File: src/rtl/if_fetch_unit_if.sv
// Instruction-memory request/response bus between the fetch stage and imem.
interface if_fetch_unit_if;
  logic        imem_req_valid;
  logic        imem_req_ready;
  logic [31:0] imem_req_addr;
  logic        imem_rsp_valid;
  logic [31:0] imem_rsp_data;

  modport master (
    output imem_req_valid,
    output imem_req_addr,
    input  imem_req_ready,
    input  imem_rsp_valid,
    input  imem_rsp_data
  );

  modport slave (
    input  imem_req_valid,
    input  imem_req_addr,
    output imem_req_ready,
    output imem_rsp_valid,
    output imem_rsp_data
  );
endinterface

File: src/rtl/if_fetch_unit.sv
// Instruction fetch stage: sequential PC generation, in-order imem requests,
// a circular entry buffer for in-flight/returned instructions, and a NOP
// bubble when the head instruction has not yet returned.
module if_fetch_unit #(
  parameter logic [31:0] RESET_PC  = 32'h0000_0000,
  parameter int unsigned DEPTH     = 4,
  parameter logic [31:0] NOP_INSTR = 32'h0000_0013
) (
  input  logic                    clk,
  input  logic                    rst,
  input  logic                    stall_if,
  input  logic                    jump_flag,
  input  logic [31:0]             jump_addr,
  if_fetch_unit_if.master         imem,
  output logic [31:0]             if_pc,
  output logic [31:0]             if_instr
);

  localparam int unsigned AW = (DEPTH > 1) ? $clog2(DEPTH) : 1;
  localparam int unsigned CW = AW + 1;

  typedef logic [AW-1:0] ptr_t;
  typedef logic [CW-1:0] cnt_t;

  logic [31:0]      fetch_pc;
  logic [31:0]      buf_pc    [DEPTH];
  logic [31:0]      buf_instr [DEPTH];
  logic [DEPTH-1:0] buf_done;
  ptr_t             head;
  ptr_t             tail;
  cnt_t             cnt;       // allocated entries
  cnt_t             pend;      // allocated entries still waiting for data
  cnt_t             drop_cnt;  // responses owed to flushed requests

  logic head_done;
  logic pop;
  logic issue;
  logic accept;
  logic rsp_fill;
  logic rsp_drop;
  logic rsp_used;
  ptr_t fill_idx;
  cnt_t occ;

  assign head_done = (cnt != '0) && buf_done[head];
  assign pop       = !stall_if && head_done && !jump_flag;
  assign accept    = issue && imem.imem_req_ready;
  assign rsp_drop  = imem.imem_rsp_valid && (drop_cnt != '0);
  assign rsp_fill  = imem.imem_rsp_valid && (drop_cnt == '0) && (pend != '0);
  assign rsp_used  = rsp_drop || rsp_fill;
  // Not-done entries are always the youngest 'pend' ones, since responses
  // come back in request order; the oldest of them sits pend slots behind tail.
  assign fill_idx  = tail - ptr_t'(pend);

  // Issue when space remains, counting a same-cycle pop as freed and owed
  // drops as occupied; never in a jump cycle or while held in reset.
  always_comb begin
    occ   = cnt - cnt_t'(pop) + drop_cnt;
    issue = rst && !jump_flag && (occ < cnt_t'(DEPTH));
  end

  assign imem.imem_req_valid = issue;
  assign imem.imem_req_addr  = fetch_pc;

  // Present the head entry when its data has returned, otherwise a bubble.
  always_comb begin
    if_pc    = '0;
    if_instr = NOP_INSTR;
    if (head_done) begin
      if_pc    = buf_pc[head];
      if_instr = buf_instr[head];
    end
  end

  // Control state: PC, pointers, occupancy, outstanding-drop bookkeeping.
  always_ff @(posedge clk or negedge rst) begin
    if (!rst) begin
      fetch_pc <= RESET_PC;
      head     <= '0;
      tail     <= '0;
      cnt      <= '0;
      pend     <= '0;
      drop_cnt <= '0;
      buf_done <= '0;
    end else if (jump_flag) begin
      // Every still-pending request becomes an owed drop; a response landing
      // in this cycle pays one of them (or an existing drop) off already.
      fetch_pc <= {jump_addr[31:2], 2'b00};
      head     <= '0;
      tail     <= '0;
      cnt      <= '0;
      pend     <= '0;
      drop_cnt <= drop_cnt + pend - cnt_t'(rsp_used);
      buf_done <= '0;
    end else begin
      if (accept) begin
        buf_done[tail] <= 1'b0;
        tail           <= tail + ptr_t'(1);
        fetch_pc       <= fetch_pc + 32'd4;
      end
      if (rsp_fill) begin
        buf_done[fill_idx] <= 1'b1;
      end
      if (rsp_drop) begin
        drop_cnt <= drop_cnt - cnt_t'(1);
      end
      if (pop) begin
        head <= head + ptr_t'(1);
      end
      cnt  <= cnt + cnt_t'(accept) - cnt_t'(pop);
      pend <= pend + cnt_t'(accept) - cnt_t'(rsp_fill);
    end
  end

  // Entry payload storage; validity is tracked by buf_done and cnt.
  always_ff @(posedge clk) begin
    if (accept) begin
      buf_pc[tail] <= fetch_pc;
    end
    if (rsp_fill && !jump_flag) begin
      buf_instr[fill_idx] <= imem.imem_rsp_data;
    end
  end

endmodule

File: src/flat_wrapper.sv
// flat-port wrapper written by rule: the top's interface ports become plain ports
module if_fetch_unit_flat 
#(
  parameter logic [31:0] RESET_PC  = 32'h0000_0000,
  parameter int unsigned DEPTH     = 4,
  parameter logic [31:0] NOP_INSTR = 32'h0000_0013
)
  (clk, rst, stall_if, jump_flag, jump_addr, if_pc, if_instr, imem_imem_req_valid, imem_imem_req_addr, imem_imem_req_ready, imem_imem_rsp_valid, imem_imem_rsp_data);
  if_fetch_unit_if imem_i ();
  input  logic clk;
  input  logic rst;
  input  logic stall_if;
  input  logic jump_flag;
  input  logic [31:0] jump_addr;
  output logic [31:0] if_pc;
  output logic [31:0] if_instr;
  output wire logic [$bits(imem_i.imem_req_valid)-1:0] imem_imem_req_valid;
  output wire logic [$bits(imem_i.imem_req_addr)-1:0] imem_imem_req_addr;
  input wire logic [$bits(imem_i.imem_req_ready)-1:0] imem_imem_req_ready;
  input wire logic [$bits(imem_i.imem_rsp_valid)-1:0] imem_imem_rsp_valid;
  input wire logic [$bits(imem_i.imem_rsp_data)-1:0] imem_imem_rsp_data;
  assign imem_imem_req_valid = imem_i.imem_req_valid;
  assign imem_imem_req_addr = imem_i.imem_req_addr;
  assign imem_i.imem_req_ready = imem_imem_req_ready;
  assign imem_i.imem_rsp_valid = imem_imem_rsp_valid;
  assign imem_i.imem_rsp_data = imem_imem_rsp_data;
  if_fetch_unit #(.RESET_PC(RESET_PC), .DEPTH(DEPTH), .NOP_INSTR(NOP_INSTR)) u_core (.clk(clk), .rst(rst), .stall_if(stall_if), .jump_flag(jump_flag), .jump_addr(jump_addr), .imem(imem_i), .if_pc(if_pc), .if_instr(if_instr));
endmodule
File: config.mk
export PLATFORM = asap7
export DESIGN_NAME = if_fetch_unit_flat
export DESIGN_NICKNAME = d
export VERILOG_FILES = /design/src/rtl/if_fetch_unit_if.sv /design/src/rtl/if_fetch_unit.sv /design/src/flat_wrapper.sv
export SDC_FILE = /design/constraint.sdc
export NUM_CORES = 1
export LEC_CHECK = 0
export BUFFER_PORTS_ARGS = -buffer_cell BUFx3_ASAP7_75t_R
export CAP_MARGIN = 20
export CORE_AREA = 1.2 1.2 24.3 24.5
export CORNER = BC
export CTS_BUF_LIST = BUFx4_ASAP7_75t_R
export CTS_CLUSTER_SIZE = 25
export DETAILED_ROUTE_END_ITERATION = 16
export DIE_AREA = 0 0 25.5 25.7
export PLACE_DENSITY = 0.69
export SETUP_SLACK_MARGIN = 20.0
export SLEW_MARGIN = 15
export SYNTH_ARGS = -nofsm -noshare
export SYNTH_HDL_FRONTEND = slang
export SYNTH_SLANG_ARGS = --single-unit
File: constraint.sdc
# times in ps, capacitances in fF
create_clock -name clk -period 330 [get_ports clk]
set_input_delay 16.5 -clock clk [delete_from_list [all_inputs] [get_ports clk]]
set_output_delay 16.5 -clock clk [all_outputs]
set_load 2 [all_outputs]
==> results.json, run 1 <==
{
  "status": "finished clean",
  "viasPerCell": 7.062,
  "grt.total_usage_pct": 8.934,
  "initial_utilization_pct": 39.88,
  "holdCritPathClass": "in2reg",
  "maxCapViolations": 0,
  "slowest_delay_ps": 49,
  "drive_above_1_share_pct": 45.51,
  "critPathRequiredTime_ps": 314,
  "hold_slack_ps": 5.399,
  "crit_chain": "BUFx3 -> BUFx16f -> NAND2x2 -> OA211x2 -> OA21x2 -> BUFx3",
  "wl_um": 4984,
  "fp.dieW_um": 25.50,
  "nets": 2215,
  "area_growth_pct": 22.75,
  "critPathBufInv": 3,
  "synth_common_cells": "261 x NAND2x1, 248 x DFFHQNx1, 187 x OA21x2",
  "cts_root_buffer": "BUFx4",
  "finalCritPeriodShare_pct": 97.38,
  "ys_ff_latch": 295,
  "async_flop_share_pct": 15.93,
  "synth_area_leaders": "DFFHQNx1 34%, NAND2x1 11%, OA21x2 9.0%",
  "yosys.cell_count.top_type": "NAND2x1",
  "yosysTopAreaCellShare_pct": 34.27,
  "synth.avg_cell_area_um2": 0.1268,
  "core_area_um2": 529.2,
  "criticalPathCategory": "reg2out",
  "max_freq_ghz": 3.112,
  "cts_htree_levels": 2,
  "n_antenna_cell": 0,
  "initialDrtViolationCount": 327,
  "clockBufferDepth": 3,
  "final_area_um2": 259.0,
  "arrival_ps": 305,
  "fin_tns_setup_ps": 0,
  "startpoint_type": "register",
  "syn_inst": 1664,
  "insertion_delay_ps": 77,
  "firstDrtPassIters": 4,
  "cpMostUsedCell": "BUFx3",
  "grtUsagem4_pct": 2.772,
  "grt_use_m3_pct": 18.20,
  "ant_nets": 0,
  "grt_first_pass_wirelength_um": 7742,
  "finalNonFillerCells": 2343,
  "rows": 85,
  "slew_headroom_pct": 46.46,
  "dp_cells": 1945,
  "wl_m4_um": 512,
  "dp_hpwl_um": 2917,
  "critPathCaptureType": "primary output",
  "m3_length_um": 2427,
  "hold_violations": 0,
  "path_clk_slew_ps": 14,
  "busiest_layer": "M2",
  "grt_overflow": 0,
  "cp_top_family": "buffers and inverters",
  "placed_cell_area_um2": 226.0,
  "report.final.slew_viol_count": 0,
  "place_congestion": 0.5442,
  "synth.cell_area_um2": 211.0,
  "leakagePower_nw": 177.2,
  "worst_pin_slew_ps": 171.3,
  "grt_pass1_vias": 15450,
  "synth_cell_types": 40,
  "synth_ff_type": "DFFHQNx1",
  "synth_seq_area_share_pct": 42.71,
  "io_buffers": 160,
  "yosysTopAreaCell": "DFFHQNx1",
  "finalCoreUtilization_pct": 48.95,
  "pre_cts_ws_ps": 27.27,
  "drt-m2-wl_um": 1887,
  "cts_sinks": 295,
  "critPathSlowestCell": "DFFASRHQNx1",
  "ioPinCount": 167,
  "die-area_um2": 655.4,
  "setup_ws_ps": 8.635,
  "yosysWarnings": 1,
  "power_density_mw_per_mm2": 17570,
  "vias": 16550,
  "wl_per_cell_um": 2.127,
  "p_total_mw": 4.550,
  "cp_max_fo": 82,
  "vdd_drop_max_uv": 4689,
  "setup_viol": 0,
  "drc_errors": 0,
  "finalCriticalPeriod_ps": 321.4,
  "numCtsBuffers": 52,
  "finalClockSkew_ps": 6.858,
  "m2_usage_pct": 20.41,
  "cts_tree": "done",
  "grt_max_degree": 90,
  "die_h_um": 25.70,
  "grt_setup_unrepaired": "true"
}
[report_power, final]
part | total, mW | switching (mW) | internal (mW)
Sequential | 2.03 | 0.237 | 1.80
Combinational | 1.47 | 0.589 | 0.877
Clock | 1.05 | 0.500 | 0.550
Total | 4.55 | 1.33 | 3.22
[cell usage in the layout, fill, tap and decap left out, drive strengths merged, types with 8 or more instances in the layout]
cell type / count
OA21: 187
AO21: 180
DFFASRHQN: 47
OR3: 19
OAI21: 8
OR4: 10
OA211: 126
XNOR2: 15
TIEHI: 47
DFFHQN: 248
OR2: 9
AO32: 25
NAND2: 261
AND2: 17
AND3: 74
INV: 192
NOR2: 85
BUF: 588
[final cells by class]
class / count / area (um^2)
inverter: 183 / 8.048
sequential: 295 / 90.13
multi-input combinational: 1047 / 103.3
tap: 170 / 4.957
clock inverter: 9 / 0.5395
clock buffer: 76 / 7.757
fill: 2620 / 270.2
timing repair buffer: 512 / 42.09
tie: 51 / 2.231
[flip-flops by register name (all words and copies together), names as in the netlist]
register and count:
u_core.imem.imem_req_addr 30, u_core.buf_done 4, u_core.cnt 3, u_core.buf_pc 120, u_core.tail 2, u_core.pend 3
u_core.buf_instr 128, u_core.drop_cnt 3, u_core.head 2
[worst register-to-register path: stages (launching register included)]
cell,delay (ps)
DFFASRHQNx1,49
OR3x2,38
OR5x1,44
BUFx3,25
OR3x2,35
OR3x2,32
OAI21x1,10
AO32x1,19
BUFx2,14
AO21x2,11
BUFx2,12
[path summary, 6_finish.rpt]
kind,start,endpoint,slack [ps],depth (start not counted)
setup / recovery,u_core.head[0],if_pc[20],9,6
hold / removal,imem_imem_rsp_data[8],u_core.buf_instr[0][8],5,6
setup reg to reg,u_core.imem.imem_req_addr[2],u_core.imem.imem_req_addr[20],27,10
hold reg to reg,u_core.buf_instr[3][19],u_core.buf_instr[3][19],45,2
max in group asynchronous,rst,u_core.cnt[2],229,8
min in group asynchronous,rst,u_core.head[1],9,7
[metal layers]
layer	vias up	part of all wire (%)
M7	-	0
M6	0	0
M5	0	3.1
M4	171	10
M3	917	49
M2	8999	38
M1	6459	-
[timing repair]
action,4_1_cts,5_1_grt
setup buffers,1,5
endpoints found under the setup margin,63,72
gates resized for setup,8,31
gates cloned,0,3
pin swaps,0,50
hold buffers,301,3
hold endpoints to repair,217,3
[cells by family after synthesis]
kind of cell / after synthesis / share of synthesized area, %
flops: 295 / 42.71
fa+ha+maj: 3 / 0.2902
other cells: 2 / 0.04146
compound gates: 539 / 26.30
simple gates: 485 / 20.44
xor+xnor: 20 / 1.520
buf+inv: 320 / 8.692
Power figures use the tool's default switching activity.
==> inputs of run 2 (changes only) <==
Settings changed: HOLD_SLACK_MARGIN set to 6.0.
==> run 2 against run 1 <==
Worst hold slack improved by 6.0 ps. The flow now finishes with violations (setup timing). Highest routed layer unchanged. Wire length increased by 0.74%. Clock power about the same. Critical endpoint unchanged. Critical path type unchanged. First-iteration DRC count decreased by 6.1%. Die area unchanged. Global-route usage increased by 0.053 points.
==> results.json, run 2 (same netlist as run 1, synthesis figures left out) <==
{
  "cts_sinks": 295,
  "initial_utilization_pct": 39.88,
  "fp.dieW_um": 25.50,
  "critPathSlowestCell": "DFFASRHQNx1",
  "wl_um": 5021,
  "p_clk_share_pct": 23.0,
  "worst_pin_slew_ps": 193.0,
  "grt.total_usage_pct": 8.987,
  "cp_max_fo": 82,
  "hold_depth": 7,
  "rows": 85,
  "criticalPathCategory": "reg2out",
  "p_seq_share_pct": 44.6,
  "slowest_delay_ps": 49,
  "arrival_ps": 316,
  "p_int_mw": 3.231,
  "max_freq_ghz": 3.008,
  "finalCriticalPeriod_ps": 332.5,
  "cpMostUsedCell": "BUFx3",
  "combPwrFrac_pct": 32.4,
  "die-area_um2": 655.4,
  "grt_overflow": 0,
  "core_area_um2": 529.2,
  "firstDrtPassIters": 4,
  "hold_violations": 0,
  "reg2reg_from": "u_core.imem.imem_req_addr[2]",
  "pre_cts_ws_ps": 27.27,
  "finalClockSkew_ps": 7.004,
  "vias": 16750,
  "n_antenna_cell": 0,
  "power_density_mw_per_mm2": 17490,
  "fillers": 2617,
  "hold_path_end": "u_core.imem.imem_req_addr[6]",
  "setup_viol": 1,
  "hold_slack_ps": 11.45,
  "grtUsagem4_pct": 2.802,
  "viasPerCell": 7.054,
  "wl_per_cell_um": 2.114,
  "drc_errors": 0,
  "cts_tree": "done",
  "place_congestion": 0.5442,
  "final_common_cell": "BUFx2",
  "holdCritPathClass": "in2reg",
  "r2r_slack_ps": 27,
  "io_buffers": 160,
  "drive_above_1_share_pct": 46.21,
  "numCtsBuffers": 52,
  "ioPinCount": 167,
  "crit_chain": "BUFx3 -> BUFx10 -> NAND2x2 -> OA211x2 -> OA21x2 -> BUFx3",
  "netSwitchingPower_mw": 1.330,
  "startpoint_type": "register",
  "path_clk_slew_ps": 14,
  "grt_first_pass_wirelength_um": 7804,
  "rr_worst_depth": 10,
  "report.final.slew_viol_count": 0,
  "initialDrtViolationCount": 307,
  "top_register": "u_core.buf_instr",
  "slew_headroom_pct": 39.69,
  "cts_htree_levels": 2,
  "die_h_um": 25.70,
  "grt_pass1_vias": 15690,
  "nets": 2247,
  "cts_root_buffer": "BUFx4",
  "busiest_layer": "M2",
  "setup_ws_ps": -2.482,
  "layout_common_cells": "338 x BUFx2, 251 x NAND2x1, 248 x DFFHQNx1",
  "grt_use_m3_pct": 18.39,
  "clockBufferDepth": 3,
  "critPathRequiredTime_ps": 314,
  "hp-start": "jump_addr[6]",
  "grt_setup_unrepaired": "true",
  "status": "finished, violations left",
  "ant_nets": 0,
  "cp_top_family": "buffers and inverters",
  "p_sw_share_pct": 29.16,
  "critPathCaptureType": "primary output",
  "critPathBufInv": 3,
  "r2r-end": "u_core.imem.imem_req_addr[20]",
  "insertion_delay_ps": 77,
  "area_growth_pct": 23.60,
  "m2_usage_pct": 20.42,
  "leakagePower_nw": 177.3,
  "maxCapViolations": 0,
  "finalCritPeriodShare_pct": 100.8,
  "largest_reg_flops": 128,
  "vdd_drop_max_uv": 4735,
  "grt_max_degree": 90,
  "dp_hpwl_um": 2917,
  "violations": "setup timing"
}
run 2: cell types whose count changed in the layout (fill, tap and decap cells not counted):
cell and delta:
BUFx10 +1, BUFx12f +1, BUFx16f -2, NAND2x2 -2, BUFx6f -2, BUFx3 +1, BUFx2 +34, BUFx8 -1
NAND2x1 +2
run 2: cell type report:
class	instances	area (um^2)	share of cell area, %
Tie cell	51	2.231	0.8553
Timing Repair Buffer	544	44.02	16.88
Inverter	183	8.048	3.086
Tap cell	170	4.957	1.901
Clock inverter	9	0.5395	0.2068
Clock buffer	76	7.757	2.974
Multi-Input combinational cell	1047	103.1	39.54
Sequential cell	295	90.13	34.56
run 2: worst max path at each step:
stage                      to  depth (start not counted)  slack, ps                from
2_1_floorplan   u_core.cnt[2]                         13         20  u_core.drop_cnt[2]
3_3_place_gp   u_core.pend[2]                         10         30      u_core.head[0]
3_5_place_dp   u_core.pend[2]                         10         27      u_core.head[0]
4_1_cts           if_instr[4]                          7         21      u_core.head[0]
5_1_grt             if_pc[20]                          6        -14      u_core.head[0]
6_report            if_pc[20]                          6         -2      u_core.head[0]
run 2: routing by layer:
metal | vias to the layer above | wire [um]
M7 | - | 0
M4 | 172 | 522
M6 | 0 | 0
M2 | 9094 | 1897
M5 | 0 | 156
M1 | 6523 | -
M3 | 964 | 2444
run 2: stage by stage:
step                util, %  TNS (ps)  power (mW)  instances  cell area (um^2)
floorplan                 -         0       3.190       1713             213.2
global placement      42.71         0       3.349       1945             226.0
detailed placement    42.71         0       3.365       1945             226.0
CTS                   48.95         0       4.540       2367             259.1
global route          49.29    -57.33       4.708       2375             260.8
finish                49.29    -2.482       4.561       2375             260.8
run 2: power by group through the flow:
stage	Sequential, mW	Combinational [mW]	Clock (mW)
2_1_floorplan	2.04	1.15	0
3_3_place_gp	2.07	1.28	0
3_5_place_dp	2.07	1.29	0
4_1_cts	2.03	1.45	1.06
5_1_grt	2.05	1.54	1.12
6_report	2.03	1.48	1.05
run 2: worst register-to-register path, stage by stage (launching register included):
cell and delay, ps:
DFFASRHQNx1 50, OR3x2 38, OR5x1 44, BUFx3 25
OR3x2 35, OR3x2 32, OAI21x1 10, AO32x1 19
BUFx2 14, AO21x2 11, BUFx2 12
run 2: timing repair:
action,in CTS,in global routing
endpoints found under the hold margin,222,2
pin swaps,0,55
endpoints found under the setup margin,63,72
gates cloned,0,2
setup buffers,1,4
hold buffers,336,2
gates resized for setup,8,23
==> inputs of run 3 (changes only) <==
Settings changed: ABC_AREA set to 1, CORE_AREA 1.2 1.2 24.3 24.5 to 1.2 1.2 25.1 25.3, DIE_AREA 0 0 25.5 25.7 to 0 0 26.3 26.5.
==> run 3 against run 2 <==
The run now ends clean. First-iteration DRC count fell by 18%. Maximum frequency rose by 7.1%. Largest power group unchanged. Critical path depth rose by 2. Highest routed layer unchanged. Die area rose by 6.3%.
==> results.json, run 3 <==
{
  "power_density_mw_per_mm2": 17390,
  "initialDrtViolationCount": 252,
  "status": "finished clean",
  "p_clk_share_pct": 21.6,
  "insertion_delay_ps": 76,
  "yosysTopAreaCell": "DFFHQNx1",
  "top_register": "u_core.buf_instr",
  "core_area_um2": 565.8,
  "finalCritPeriodShare_pct": 94.06,
  "ioPinCount": 167,
  "yosysTopAreaCellShare_pct": 32.12,
  "cts_root_buffer": "BUFx4",
  "hold_violations": 0,
  "startpoint_type": "register",
  "n_antenna_cell": 0,
  "p_int_mw": 3.252,
  "cts_sinks": 295,
  "fp.dieW_um": 26.30,
  "critPathSlowestCell": "DFFASRHQNx1",
  "fin_tns_setup_ps": 0,
  "die-area_um2": 697.0,
  "report.final.slew_viol_count": 0,
  "finalCriticalPeriod_ps": 310.4,
  "arrival_ps": 294,
  "worst_pin_slew_ps": 170.8,
  "holdCritPathClass": "in2reg",
  "synth_cell_types": 30,
  "register_area_um2": 90.13,
  "place_congestion": 0.5456,
  "synth.cell_area_um2": 225.1,
  "maxCapViolations": 0,
  "synth_area_leaders": "DFFHQNx1 32%, OAI21x1 14%, AO21x1 10%",
  "path_clk_slew_ps": 13,
  "p_sw_share_pct": 32.98,
  "cp_max_fo": 61,
  "cts_htree_levels": 2,
  "slew_headroom_pct": 46.62,
  "synth.avg_cell_area_um2": 0.1265,
  "p_seq_share_pct": 42.6,
  "drive_above_1_share_pct": 39.72,
  "crit_chain": "BUFx6f -> INVx3 -> BUFx3 -> BUFx12f -> OA21x2 -> OA21x2 -> OA21x2 -> BUFx3",
  "m3_length_um": 2657,
  "setup_viol": 0,
  "cts_tree": "done",
  "ys_ff_latch": 295,
  "wl_um": 5299,
  "multi_input_area_um2": 114.7,
  "async_flop_share_pct": 15.93,
  "fillers": 2682,
  "rows": 88,
  "criticalPathCategory": "reg2out",
  "viasPerCell": 6.867,
  "largest_reg_flops": 128,
  "critPathCaptureType": "primary output",
  "drt-m2-wl_um": 2029,
  "grt_first_pass_wirelength_um": 8285,
  "grt.total_usage_pct": 9.002,
  "netSwitchingPower_mw": 1.600,
  "ant_nets": 0,
  "critPathRequiredTime_ps": 314,
  "nets": 2396,
  "clockBufferDepth": 3,
  "die_h_um": 26.50,
  "combPwrFrac_pct": 35.8,
  "grt_overflow": 0,
  "vias": 17410,
  "finalClockSkew_ps": 5.115,
  "numCtsBuffers": 52,
  "yosys.cell_count.top_type": "AO21x1",
  "synth_ff_type": "DFFHQNx1",
  "vdd_drop_max_uv": 4985,
  "final_common_cell": "BUFx2",
  "dp_hpwl_um": 3238,
  "slowest_delay_ps": 47,
  "firstDrtPassIters": 4,
  "yosysWarnings": 1,
  "cpMostUsedCell": "OA21x2",
  "leakagePower_nw": 181.8,
  "initial_utilization_pct": 39.79,
  "finalNonFillerCells": 2535,
  "max_freq_ghz": 3.222,
  "synth_common_cells": "268 x AO21x1, 262 x OAI21x1, 248 x DFFHQNx1",
  "grt_setup_unrepaired": "true",
  "wl_per_cell_um": 2.090,
  "area_growth_pct": 23.89,
  "syn_inst": 1780,
  "dp_cells": 2067,
  "synth_seq_area_share_pct": 40.03,
  "io_buffers": 160,
  "grt_pass1_vias": 16500,
  "grt_max_degree": 66,
  "layout_common_cells": "361 x BUFx2, 268 x AO21x1, 262 x OAI21x1",
  "wl_m4_um": 468,
  "drc_errors": 0
}
-- run 3: changes by cell type in the layout (fill, tap and decap cells not counted), moves of 24 or more --
cell	previous run	this run
AND2x2	17	41
AND3x1	74	6
AO21x1	174	268
AO32x1	25	1
AOI21x1	3	65
NAND2x1	251	84
NOR2x1	85	170
OA211x2	126	1
OA21x2	187	153
OAI21x1	8	262
XOR2x2	5	31
-- run 3: worst paths after layout --
| path | slack (ps) | depth (start not counted) | end | startpoint |
|---|---|---|---|---|
| max reg2reg | 20 | 15 | u_core.buf_pc[3][18] | u_core.head[0] |
| min in group asynchronous | 20 | 5 | u_core.imem.imem_req_addr[31] | rst |
| max | 20 | 8 | if_pc[30] | u_core.head[0] |
| min | 10 | 8 | u_core.imem.imem_req_addr[8] | jump_addr[8] |
| max in group asynchronous | 269 | 5 | u_core.imem.imem_req_addr[5] | rst |
| min reg2reg | 41 | 3 | u_core.buf_pc[0][27] | u_core.buf_pc[0][27] |
-- run 3: logic make-up after synthesis --
| logic type | Yosys count | share of synthesized area (%) |
|---|---|---|
| other | 2 | 0.03886 |
| xor gates and xnor gates | 36 | 2.564 |
| and+or+nand+nor | 333 | 13.44 |
| DFF | 295 | 40.03 |
| AOI/OAI and AO/OA | 751 | 34.46 |
| adders and majority gates | 3 | 0.2720 |
| buffers and inverters | 360 | 9.196 |
-- run 3: layer usage --
metal / up-vias / global-route usage, % / part of all wire, %
M4: 163 / 2.199 / 8.8
M2: 9495 / 20.39 / 38
M5: 0 / 1.882 / 2.7
M3: 915 / 19.08 / 50
M7: - / 0 / 0
M6: 0 / 0 / 0
M1: 6835 / - / -
-- run 3: metrics by stage --
step                utilization [%]  hold WS, ps  area, um^2  setup slack, ps  total power [mW]
detailed placement            42.73        33.94       241.8            5.343             3.698
floorplan                         -      -0.4035       227.5            3.776             3.498
global route                  49.30        6.197       278.9            14.39             5.007
finish                        49.30        10.44       278.9            19.60             4.852
global placement              42.73        33.82       241.8            12.16             3.673
CTS                           48.95        6.133       276.9            18.96             4.837
-- run 3: what timing repair did --
item | 4_1_cts | 5_1_grt
hold endpoints to repair | 224 | 0
setup buffers | 4 | 10
endpoints found under the setup margin | 209 | 171
gates resized for setup | 7 | 24
pin swaps | 1 | 7
hold buffers | 361 | 0
cloned | 0 | 3
-- run 3: power groups by stage --
| stage | logic [mW] | clock network [mW] | registers (mW) |
|---|---|---|---|
| 2_1_floorplan | 1.48 | 0 | 2.02 |
| 3_3_place_gp | 1.56 | 0 | 2.11 |
| 3_5_place_dp | 1.58 | 0 | 2.11 |
| 4_1_cts | 1.71 | 1.06 | 2.07 |
| 5_1_grt | 1.82 | 1.11 | 2.08 |
| 6_report | 1.73 | 1.05 | 2.07 |
-- run 3: final cells by class --
class	instances	area share (%)
tie cells	51	0.7997
repair buffers	602	17.77
inverters	197	3.141
multi-input cells	1124	41.11
well taps	176	1.840
flip-flops and latches	295	32.31
clock buffers	75	2.744
clock inverters	15	0.2875
-- run 3: critical path, delay by kind of cell (launching register included) --
family                 cells  cell delay [ps]
AOI/OAI and AO/OA          3               64
buffers and inverters      5               72
DFF                        1               47
